`config.mk`:
```
export PLATFORM = ihp-sg13g2
export DESIGN_NAME = uart_tx_ctrl
export DESIGN_NICKNAME = d
export VERILOG_FILES = /design/src/rtl/uart_tx_pkg.sv /design/src/rtl/uart_tx_ctrl_parity_calc.sv /design/src/rtl/uart_tx_ctrl.sv
export SDC_FILE = /design/constraint.sdc
export NUM_CORES = 1
export LEC_CHECK = 0
export BUFFER_PORTS_ARGS = -buffer_cell sg13g2_buf_2
export CORE_MARGIN = 22
export CORE_UTILIZATION = 55
export CTS_CLUSTER_SIZE = 7
export DETAILED_ROUTE_END_ITERATION = 12
export PLACE_DENSITY_LB_ADDON = 0.3
export SETUP_SLACK_MARGIN = 0.3
export SLEW_MARGIN = 10
export SYNTH_ARGS = -nofsm -noshare
export SYNTH_HDL_FRONTEND = slang
export SYNTH_SLANG_ARGS = --single-unit
```
`constraint.sdc`:
```
create_clock -name CLK -period 2.8 [get_ports CLK]
set_input_delay 0 -clock CLK [delete_from_list [all_inputs] [get_ports CLK]]
set_output_delay 0 -clock CLK [all_outputs]
set_load 0.1 [all_outputs]
```
`src/rtl/uart_tx_pkg.sv`:
```
// Shared types and encodings for the UART transmit controller.
// mux_sel drives a downstream 4:1 line mux: start(0), stop/idle(1), payload bit, parity bit.
package uart_tx_pkg;

  typedef enum logic [2:0] {
    IDLE,
    START,
    DATA,
    PARITY,
    STOP
  } state_t;

  localparam logic [1:0] SEL_START = 2'b00;
  localparam logic [1:0] SEL_STOP  = 2'b01;
  localparam logic [1:0] SEL_DATA  = 2'b10;
  localparam logic [1:0] SEL_PAR   = 2'b11;

  localparam int unsigned DEF_DATA_WIDTH = 8;

  function automatic logic [1:0] sel_for(input state_t s);
    logic [1:0] sel;
    sel = SEL_STOP;
    case (s)
      START:   sel = SEL_START;
      DATA:    sel = SEL_DATA;
      PARITY:  sel = SEL_PAR;
      default: sel = SEL_STOP;
    endcase
    return sel;
  endfunction

endpackage

```
`src/rtl/uart_tx_ctrl_parity_calc.sv`:
```
// Parity of the accepted payload, captured once per frame on acceptance.
// par_typ: 0 = even, 1 = odd.
module parity_calc
  import uart_tx_pkg::*;
#(
  parameter int unsigned DATA_WIDTH = DEF_DATA_WIDTH
) (
  input  logic                  clk,
  input  logic                  rst,
  input  logic                  load,
  input  logic [DATA_WIDTH-1:0] data,
  input  logic                  par_typ,
  output logic                  par_bit
);

  always_ff @(posedge clk) begin
    if (rst) begin
      par_bit <= 1'b0;
    end else if (load) begin
      par_bit <= (^data) ^ par_typ;
    end
  end

endmodule

```
`src/rtl/uart_tx_ctrl.sv`:
```
// UART transmit sequencer: start, DATA_WIDTH payload bits LSB first, optional parity, stop.
// Every output is registered; the STOP cycle can accept the next frame back-to-back.
module uart_tx_ctrl
  import uart_tx_pkg::*;
#(
  parameter int unsigned DATA_WIDTH = DEF_DATA_WIDTH
) (
  input  logic                  CLK,
  input  logic                  RST,
  input  logic [DATA_WIDTH-1:0] P_DATA,
  input  logic                  Data_Valid,
  input  logic                  PAR_EN,
  input  logic                  PAR_TYP,
  output logic [1:0]            mux_sel,
  output logic                  ser_data,
  output logic                  par_bit,
  output logic                  busy
);

  localparam int unsigned CNT_W = (DATA_WIDTH > 1) ? $clog2(DATA_WIDTH) : 1;
  localparam logic [CNT_W-1:0] CNT_LAST = CNT_W'(DATA_WIDTH - 1);

  state_t                  state, state_nxt;
  logic [CNT_W-1:0]        cnt, cnt_nxt;
  logic [DATA_WIDTH-1:0]   payload, payload_nxt;
  logic                    par_en_q, par_en_nxt;
  logic                    accept;
  logic [1:0]              mux_sel_nxt;
  logic                    ser_data_nxt;
  logic                    busy_nxt;

  always_comb begin
    state_nxt   = state;
    cnt_nxt     = cnt;
    payload_nxt = payload;
    par_en_nxt  = par_en_q;
    accept      = 1'b0;

    case (state)
      IDLE, STOP: begin
        if (Data_Valid) begin
          accept      = 1'b1;
          state_nxt   = START;
          payload_nxt = P_DATA;
          par_en_nxt  = PAR_EN;
        end else begin
          state_nxt   = IDLE;
        end
      end
      START: begin
        state_nxt = DATA;
        cnt_nxt   = '0;
      end
      DATA: begin
        if (cnt == CNT_LAST) begin
          cnt_nxt   = '0;
          state_nxt = par_en_q ? PARITY : STOP;
        end else begin
          cnt_nxt   = cnt + CNT_W'(1);
        end
      end
      PARITY:  state_nxt = STOP;
      default: state_nxt = IDLE;
    endcase

    // Outputs are precomputed from the next state so the registers line up with it.
    mux_sel_nxt  = sel_for(state_nxt);
    busy_nxt     = (state_nxt != IDLE);
    ser_data_nxt = (state_nxt == DATA) ? payload_nxt[cnt_nxt] : 1'b0;
  end

  always_ff @(posedge CLK) begin
    if (RST) begin
      state    <= IDLE;
      cnt      <= '0;
      payload  <= '0;
      par_en_q <= 1'b0;
      mux_sel  <= SEL_STOP;
      ser_data <= 1'b0;
      busy     <= 1'b0;
    end else begin
      state    <= state_nxt;
      cnt      <= cnt_nxt;
      payload  <= payload_nxt;
      par_en_q <= par_en_nxt;
      mux_sel  <= mux_sel_nxt;
      ser_data <= ser_data_nxt;
      busy     <= busy_nxt;
    end
  end

  parity_calc #(
    .DATA_WIDTH (DATA_WIDTH)
  ) u_parity (
    .clk     (CLK),
    .rst     (RST),
    .load    (accept),
    .data    (P_DATA),
    .par_typ (PAR_TYP),
    .par_bit (par_bit)
  );

endmodule

```
# Word-level counts from Yosys, hierarchy flattened
# Index checks and enable logic that the tools add are counted.
[word_totals]
register_bits = 20
input_bits = 13
out_inout_bits = 5
word_cells = 39
[op_classes]
n_addsub = 1
n_lt_le_gt_ge = 1
n_eq_ne = 8
mux = 13
n_bitwise = 2
n_reduce_logical = 6
[ops]
columns = ["op", "n"]
rows = [
  ["2-to-1 mux 8 bit", 2],
  ["equality test 3 x 2 -> 1 bit (second input constant)", 4],
  ["one-hot mux 3 bit (4 select lines)", 1],
  ["2-to-1 mux 3 bit", 3],
  ["XOR reduction 8 bit", 1],
  ["equality test 3 x 1 -> 1 bit (second input constant)", 2],
  ["equality test 3 bit (second input constant)", 2],
  ["one-hot mux 2 bit (3 select lines)", 1],
  ["one-hot mux 3 bit (2 select lines)", 1],
  ["< comparator 3 x 4 -> 1 bit (second input constant)", 1],
  ["2-to-1 mux 1 bit", 4],
  ["OR reduction 2 bit", 2],
  ["adder 3 x 1 -> 3 bit (second input constant)", 1],
  ["binary-select mux 1 bit (select 3 bit)", 1],
  ["logical NOT 3 bit", 1],
  ["nonzero test 3 bit", 1],
  ["AND reduction 2 bit", 1],
  ["inverter 1 bit", 1],
  ["XOR 1 bit", 1],
]

# Longest topological paths before layout
# Gate-level depths: netlist of the first run.
[logic_depth]
word_depth = 6
mapped_depth = 8
depth_no_buf = 6

# Hierarchy
# Synthesis of the first run repeated with hierarchy kept, for this count alone.
[unflattened]
hier_cells = 138
hier_area_um2 = 2195.3
[modules_own_cells]
columns = ["module", "instances", "cells_per_inst", "area_per_inst_um2", "seq_area_each_um2"]
rows = [
  ["uart_tx_ctrl", 1, 122, 1970.3, 930.8],
  ["parity_calc", 1, 16, 225.0, 49.0],
]

# Worst setup path after synthesis of the first run
# Ideal clock, no wire load.
[synth_timing]
path_type = "reg2reg"
start = "register state[1]"
end = "register ser_data"
setup_time_ns = 0.127
t_arrival_ns = 0.991
required_time_ns = 2.673
path_slack_ns = 1.682
stages_incl_launch_ff = 7
path_buffers = 0
period_less_slack_ns = 1.118
path_cell_list = "dfrbpq_1 -> nand2b_1 -> or4_2 -> nand2_1 -> mux2_1 -> a221oi_1 -> nor4_2"
[synth_between]
elab_chain_cells = 6
elab_cells_between_ends = 15
classes_between = "eq/ne (5); mux (6); bitwise (1); reduce/logical (3)"
[synth_lines]
columns = ["item", "line", "text"]
rows = [
  ["start: declaration", "uart_tx_ctrl.sv:23", "state_t state, state_nxt;"],
  ["start signal: assignment", "uart_tx_ctrl.sv:82", "state <= state_nxt;"],
  ["equality test 3 bit / logical NOT 3 bit (equally long branches)", "uart_tx_ctrl.sv:39", "case (state)"],
  ["OR reduction 2 bit", "uart_tx_ctrl.sv:39", ""],
  ["one-hot mux 3 bit (4 select lines)", "uart_tx_ctrl.sv:39", ""],
  ["equality test 3 x 2 -> 1 bit", "uart_tx_ctrl.sv:69", "ser_data_nxt = (state_nxt == DATA) ? payload_nxt[cnt_nxt] : 1'b0;"],
  ["inverter 1 bit (no line)", "--", ""],
  ["OR reduction 2 bit (no line)", "--", ""],
  ["end signal: assignment", "uart_tx_ctrl.sv:87", "ser_data <= ser_data_nxt;"],
  ["end: declaration", "uart_tx_ctrl.sv:15", "output logic ser_data,"],
]
# Parallel ways exist; a longest one is shown, timed or not. The select of a mux whose other input is x is not followed.
# A chain may end at the register's enable or synchronous reset.

# Final worst setup path of the first run
# Ends and elaborated chain as after synthesis.

==> results of run 1 <==
-- power by group through the flow --
stage	logic [mW]	registers, mW	clock network (mW)
floorplan	0.0717	0.449	0
global placement	0.117	0.422	0
detailed placement	0.121	0.423	0
CTS	0.128	0.416	0.0975
global route	0.139	0.417	0.114
finish	0.129	0.416	0.0976
-- metal layers --
metal / up-vias / GRT usage / routed length (um)
Metal2: 475 / 0.1545 / 2296
Metal4: 0 / 0.003501 / 174
Metal1: 568 / - / -
Metal3: 32 / 0.07702 / 1595
Metal5: - / 0 / 0
-- worst min-delay path by stage --
| stage | slack [ns] | end | depth (start not counted) | start |
|---|---|---|---|---|
| global route | 0.0007 | payload[1]$_SDFF_PP0_ | 3 | P_DATA[1] |
| global placement | 0.17 | par_en_q$_SDFFE_PP0P_ | 3 | PAR_EN |
| detailed placement | 0.18 | par_en_q$_SDFFE_PP0P_ | 3 | PAR_EN |
| finish | 0.02 | payload[1]$_SDFF_PP0_ | 3 | P_DATA[1] |
| floorplan | 0.11 | par_en_q$_SDFFE_PP0P_ | 2 | PAR_EN |
| CTS | 0.005 | payload[1]$_SDFF_PP0_ | 3 | P_DATA[1] |
-- through the flow --
step	utilization	hold slack [ns]
floorplan	-	0.1058
global placement	0.6454	0.1742
detailed placement	0.6454	0.1751
CTS	0.6913	0.005333
global route	0.6913	0.0007399
finish	0.6913	0.01762
-- cells by family (layout without fill, tap and decap cells) --
logic type / Yosys count / count (layout) / share of synthesized area
flip-flops: 20 / 20 / 0.4408
AND/OR/NAND/NOR: 67 / 67 / 0.2678
multiplexers: 5 / 5 / 0.05878
AO/OA/AOI/OAI: 27 / 27 / 0.1200
other: 1 / 20 / 0.003265
buffers and inverters: 8 / 40 / 0.05061
XOR/XNOR: 9 / 9 / 0.05878
-- worst max-delay path: stages (launching register included) --
cell and delay, ns:
dfrbpq_1 0.23, buf_1 0.15, nor2_2 0.13, nand2_1 0.21
buf_1 0.20, mux4_1 0.24, nor2_1 0.05, nor4_2 0.13
-- sequential cells by signal, summed over array words and instances, names as in the netlist --
signal	flops
busy	1
mux_sel	2
payload	8
u_parity.par_bit	1
state	3
ser_data	1
cnt	3
par_en_q	1
-- synthesized netlist by cell type --
cell,count
nor2b_1,4
or4_2,1
dfrbpq_1,20
buf_16,1
a21o_2,1
nand2b_1,6
buf_8,1
tiehi,1
a21oi_1,19
nand2_1,29
nor2_1,5
nor3_1,4
or2_1,2
nand4_1,1
nor4_2,2
nor2_2,2
buf_2,1
xor2_1,3
mux2_1,3
buf_1,4
and2_1,4
inv_1,1
nand3b_1,3
a22oi_1,1
a21o_1,1
xnor2_1,6
a221oi_1,2
o21ai_1,3
mux4_1,2
nand3_1,4
-- cells in the final DEF, fill, tap and decap left out, drive strengths merged, types with 2 or more instances in the layout --
cell         count
dfrbpq          20
mux2             3
and2             4
xor2             3
or2              2
a21oi           19
xnor2            6
nor4             2
nor2             7
nand2           29
a21o             2
tiehi           20
o21ai            3
dlygate4sd3      8
buf             31
nor2b            4
a221oi           2
nand3b           3
nand3            4
nor3             4
mux4             2
nand2b           6
-- final cells by class --
cell class,instances,area [um^2]
multi-input combinational,108,1123
timing repair buffer,34,350.2
tie,20,145.2
sequential,20,979.8
inverter,1,5.443
fill,180,1183
clock buffer,5,45.36
-- timing repair --
item,4_1_cts,5_1_grt
hold buffers,8,0
setup buffers,0,0
hold endpoints to repair,8,0
==> qor.yml, run 1 <==
sta:
  tightestPinTransition_ns: 0.2818
  finalHoldViolCount: 0
  final_min_period_over_clock_period: 0.5266
  fin_crit_ns: 1.475
  timing.final.ws_setup_ns: 1.326
  drv_fanout: 0
  maxSlewViolCount: 0
  setup_viol: 0
  max_freq_mhz: 678.2
  slew_headroom: 0.8876
  setup_tns_ns: 0
  rsz0062_at_grt: "false"
  skew_ns: 0.006425
place:
  io_buffers: 17
  dp.final_hpwl_um: 3043
  dp.cells: 175
  pre_cts_slack_ns: 1.368
  gp_congestion: 0.5133
  place_area_mm2: 0.002473
die:
  die_y_um: 107.6
  core-area_mm2: 0.003832
  rows: 16
  num_tap_cells: 0
  ios: 18
  dieArea_mm2: 0.01157
  initial_utilization: 0.5800
  die_w_um: 107.6
clocking:
  clk_path_buf_depth: 2
  cts_tree: "built"
  clkSinkCount: 20
  clockRootBuffer: "buf_2"
  clock_latency_ns: 0.20
  clk_pin_slew_worst_paths_ns: 0.06
  ctsResizeCount: 0
  cts_buffers: 5
  htreeDepth: 2
critical_path:
  r2r_start: "state[1]$_SDFF_PP0_"
  path_max_fanout: 8
  cp-start-kind: "register"
  crit_type: "reg -> reg"
  r2r_cells: 7
  arrival_ns: 1.54
  cp-end-kind: "register"
  cp-startpoint: "state[1]$_SDFF_PP0_"
  r2r-end: "ser_data$_SDFF_PP0_"
  cp-endpoint: "ser_data$_SDFF_PP0_"
  rrSetupSlack_ns: 1.33
  worstPathRequired_ns: 2.86
synthesis:
  ys_warn_count: 1
  syn_inst: 137
  syn_area_per_cell_um2: 16.22
  ys_seq_area_frac: 0.4408
  ys_seq_elements: 20
  yosys-top-cells-area: "dfrbpq_1 44%, nand2_1 9.5%, a21oi_1 7.8%"
  synth_top_area_share: 0.4408
  synthDistinctLibCells: 30
  syn_area_mm2: 0.002223
  synth_top_cell_by_area: "dfrbpq_1"
final_layout:
  drive_above_1_share: 0.1489
  finalInstanceArea_mm2: 0.002649
  fin_nets: 203
  diodes: 0
  fin_cells: 188
  area_delta_synth_final_pct: 19.18
global_route:
  overflow: 0
  grt_antenna_before_repair: 0
  grt_pass1_vias: 1096
  grt_pass1_wl_um: 6753
  grtUsageTotal: 0.05600
  grt_max_degree: 9
outcome:
  status: "finished, final reports clean"
routing:
  vias: 1075
  drt_iter0_drc: 99
  drt_pass1_iterations: 4
  drc: 0
  via_per_inst: 5.718
  wl_per_cell_um: 21.63
  routed_wl_um: 4066
  drtAntennaViolNets: 0
power:
  finalPower_mw: 0.6427
  intPower_mw: 0.4939
  pwr-share-seq: 0.648
  p_switching_mw: 0.1487
  netSwitchingFraction: 0.2314
  power.share.clock: 0.152
  p_leak_nw: 89.29
  power_density_mw_per_mm2: 242.6
  pwr-share-comb: 0.200
  peakVddDrop_mv: 1.890
flow_run:
  cap_viol_max_count: 0
hold_path:
  worstHoldPathType: "in -> reg"
(Power assumes the default switching activity.)
==> run 2, diff against run 1 <==
clock period = 1.4 ns   (was 2.8 ns; I/O delays follow)
==> run 2 against run 1 <==
Fmax up 29%; non-clock buffer count up 22; final area up 9.5%; register-to-register slack worse by 1.1 ns; count of clock-buffer cells in the layout up 3; sequential share of layout area down 2.8 points; clock skew down 0.0011 ns; global-route usage up 0.59 points; hold slack better by 0.0019 ns; critical path type unchanged; largest power group unchanged; highest routed layer is now Metal5.
==> qor.yml, run 2 (synthesized netlist as in run 1, its figures left out) <==
critical_path:
  arrival_ns: 1.22  # was 1.54 ns
  cp-start-kind: "register"  # unchanged
  path_cells: "buf_2 -> and2_2 -> a21o_2 -> nand3_1 -> buf_4 -> nor4_2 -> a221oi_1 -> nor4_2"  # was buf_1 -> nor2_2 -> nand2_1 -> buf_1 -> mux4_1 -> nor2_1 -> nor4_2
  r2r_start: "cnt[1]$_SDFF_PP0_"  # was state[1]$_SDFF_PP0_
  max_stage_delay_ns: 0.21  # was 0.24 ns
  cp_num_buf_inv: 2  # unchanged
  cp-startpoint: "cnt[1]$_SDFF_PP0_"  # was state[1]$_SDFF_PP0_
  cp-end-kind: "register"  # unchanged
  critPathSlowestCell: "dfrbpq_2"  # was mux4_1
  cp_common_cell: "nor4_2"  # was buf_1
  crit_type: "reg -> reg"  # unchanged
  crit_family: "simple AND/OR/NAND/NOR gates"  # unchanged
  worstPathRequired_ns: 1.47  # was 2.86 ns
  path_max_fanout: 5  # was 8
hold_path:
  worstHoldPathType: "in -> reg"  # unchanged
  hold_start: "P_DATA[1]"  # unchanged
final_layout:
  fin_nets: 225  # was 203
  seq_area_um2: 990.7  # was 979.8 um^2
  layout_common_cells: "28 x buf_2, 26 x nand2_1, 25 x buf_1, 20 x tiehi, 19 x a21oi_1"  # was 29 x nand2_1, 22 x buf_2, 20 x dfrbpq_1, 20 x tiehi, 19 x a21oi_1
  drive_above_1_share: 0.2347  # was 0.1489
  nFillCells: 173  # was 180
  area_delta_synth_final_pct: 30.53  # was 19.18%
  final_common_cell: "buf_2"  # was nand2_1
  multi_input_area_mm2: 0.001149  # was 0.001123 mm^2
  finalInstanceArea_mm2: 0.002901  # was 0.002649 mm^2
  largest_reg_flops: 8  # unchanged
  diodes: 0  # unchanged
  reg_top3: "payload (8), cnt (3), state (3)"  # unchanged
  largest_register: "payload"  # unchanged
die:
  ios: 18  # unchanged
  core-area_mm2: 0.003832  # unchanged
  dieArea_mm2: 0.01157  # unchanged
  die_y_um: 107.6  # unchanged
  initial_utilization: 0.5800  # unchanged
  num_tap_cells: 0  # unchanged
  rows: 16  # unchanged
  die_w_um: 107.6  # unchanged
sta:
  fin_crit_ns: 1.143  # was 1.475 ns
  hold_ws_ns: 0.01951  # was 0.01762 ns
  tightestPinTransition_ns: 0.2198  # was 0.2818 ns
  setup_viol: 0  # unchanged
  finalHoldViolCount: 0  # unchanged
  slew_headroom: 0.9123  # was 0.8876
  max_freq_mhz: 875.1  # was 678.2 MHz
  drv_fanout: 0  # unchanged
  rsz0062_at_grt: "true"  # was false
  maxSlewViolCount: 0  # unchanged
  final_min_period_over_clock_period: 0.8163  # was 0.5266
  setup_tns_ns: 0  # unchanged
  skew_ns: 0.005310  # was 0.006425 ns
global_route:
  overflow: 0  # unchanged
  grt_pass1_vias: 1178  # was 1096
  grt_antenna_before_repair: 0  # unchanged
  grt_max_degree: 9  # unchanged
  grt_pass1_wl_um: 7423  # was 6753 um
  grtUsageTotal: 0.06190  # was 0.05600
place:
  dp.final_hpwl_um: 3216  # was 3043 um
  io_buffers: 17  # unchanged
  place_area_mm2: 0.002469  # was 0.002473 mm^2
  gp_congestion: 0.5261  # was 0.5133
clocking:
  htreeDepth: 2  # unchanged
  clk_pin_slew_worst_paths_ns: 0.07  # was 0.06 ns
  clk_path_buf_depth: 2  # unchanged
  clkSinkCount: 20  # unchanged
  clock_latency_ns: 0.20  # about the same
  clockRootBuffer: "buf_2"  # unchanged
  cts_tree: "built"  # unchanged
  cts_buffers: 5  # unchanged
power:
  finalPower_mw: 1.346  # was 0.6427 mW
  peakVddDrop_mv: 7.947  # was 1.890 mV
  power_density_mw_per_mm2: 464.1  # was 242.6 mW/mm^2
  p_leak_nw: 75.13  # was 89.29 nW
routing:
  drtAntennaViolNets: 0  # unchanged
  routed_wl_um: 4817  # was 4066 um
  vias: 1286  # was 1075
  via_per_inst: 6.038  # was 5.718
  drt_pass1_iterations: 4  # unchanged
  wl_per_cell_um: 22.62  # was 21.63 um
  drc: 0  # unchanged
  drt_iter0_drc: 135  # was 99
outcome:
  status: "finished, final reports clean"  # unchanged
flow_run:
  cap_viol_max_count: 0  # unchanged
run 2: cell count changes in the layout (fill, tap and decap cells not counted), moves of 6 or more:
cell,previous run,this run
dfrbpq_1,20,14
buf_1,9,25
dfrbpq_2,0,6
buf_2,22,28
run 2: where the power goes:
group,switching (mW),internal [mW]
clock network,0.130,0.0950
logic,0.170,0.115
registers,0.0159,0.820
total,0.316,1.03
run 2: area by class of cell:
type,instances,area share
clock buffers,8,0.02314
inverters,1,0.001876
multi-input cells,108,0.3959
flip-flops and latches,20,0.3415
tie cells,20,0.05003
repair buffers,56,0.1876
run 2: worst paths after layout:
kind	cells after the start	to	slack, ns
worst min register to register	2	payload[2]$_SDFF_PP0_	0.31
worst max-delay path	8	ser_data$_SDFF_PP0_	0.26
worst max register to register	8	ser_data$_SDFF_PP0_	0.26
worst min-delay path	3	payload[1]$_SDFF_PP0_	0.02
run 2: per-stage QoR:
stage	instances	worst slack (ns)	utilization
finish	213	0.2572	0.7571
global route	213	0.2018	0.7571
CTS	207	0.2885	0.7348
detailed placement	174	0.1539	0.6444
global placement	174	0.1611	0.6444
floorplan	156	0.3019	-
run 2: timing repair:
action / CTS / global route
setup buffers: 18 / 4
hold buffers: 7 / 2
endpoints found under the hold margin: 7 / 2
gates resized for setup: 7 / 9
endpoints found under the setup margin: 9 / 6
pin swaps: 7 / 10
run 2: layer usage:
layer,vias to the layer above,routed length [um],GRT usage
Metal1,617,-,-
Metal2,567,2559,0.1834
Metal3,100,1725,0.07442
Metal4,2,524,0.005689
Metal5,-,8,0
run 2: tightest hold or removal path: cells and delay by family:
family / cells / cell delay, ns
buffers and inverters: 1 / 0.07
AO/OA/AOI/OAI: 1 / 0.07
AND/OR/NAND/NOR: 1 / 0.04
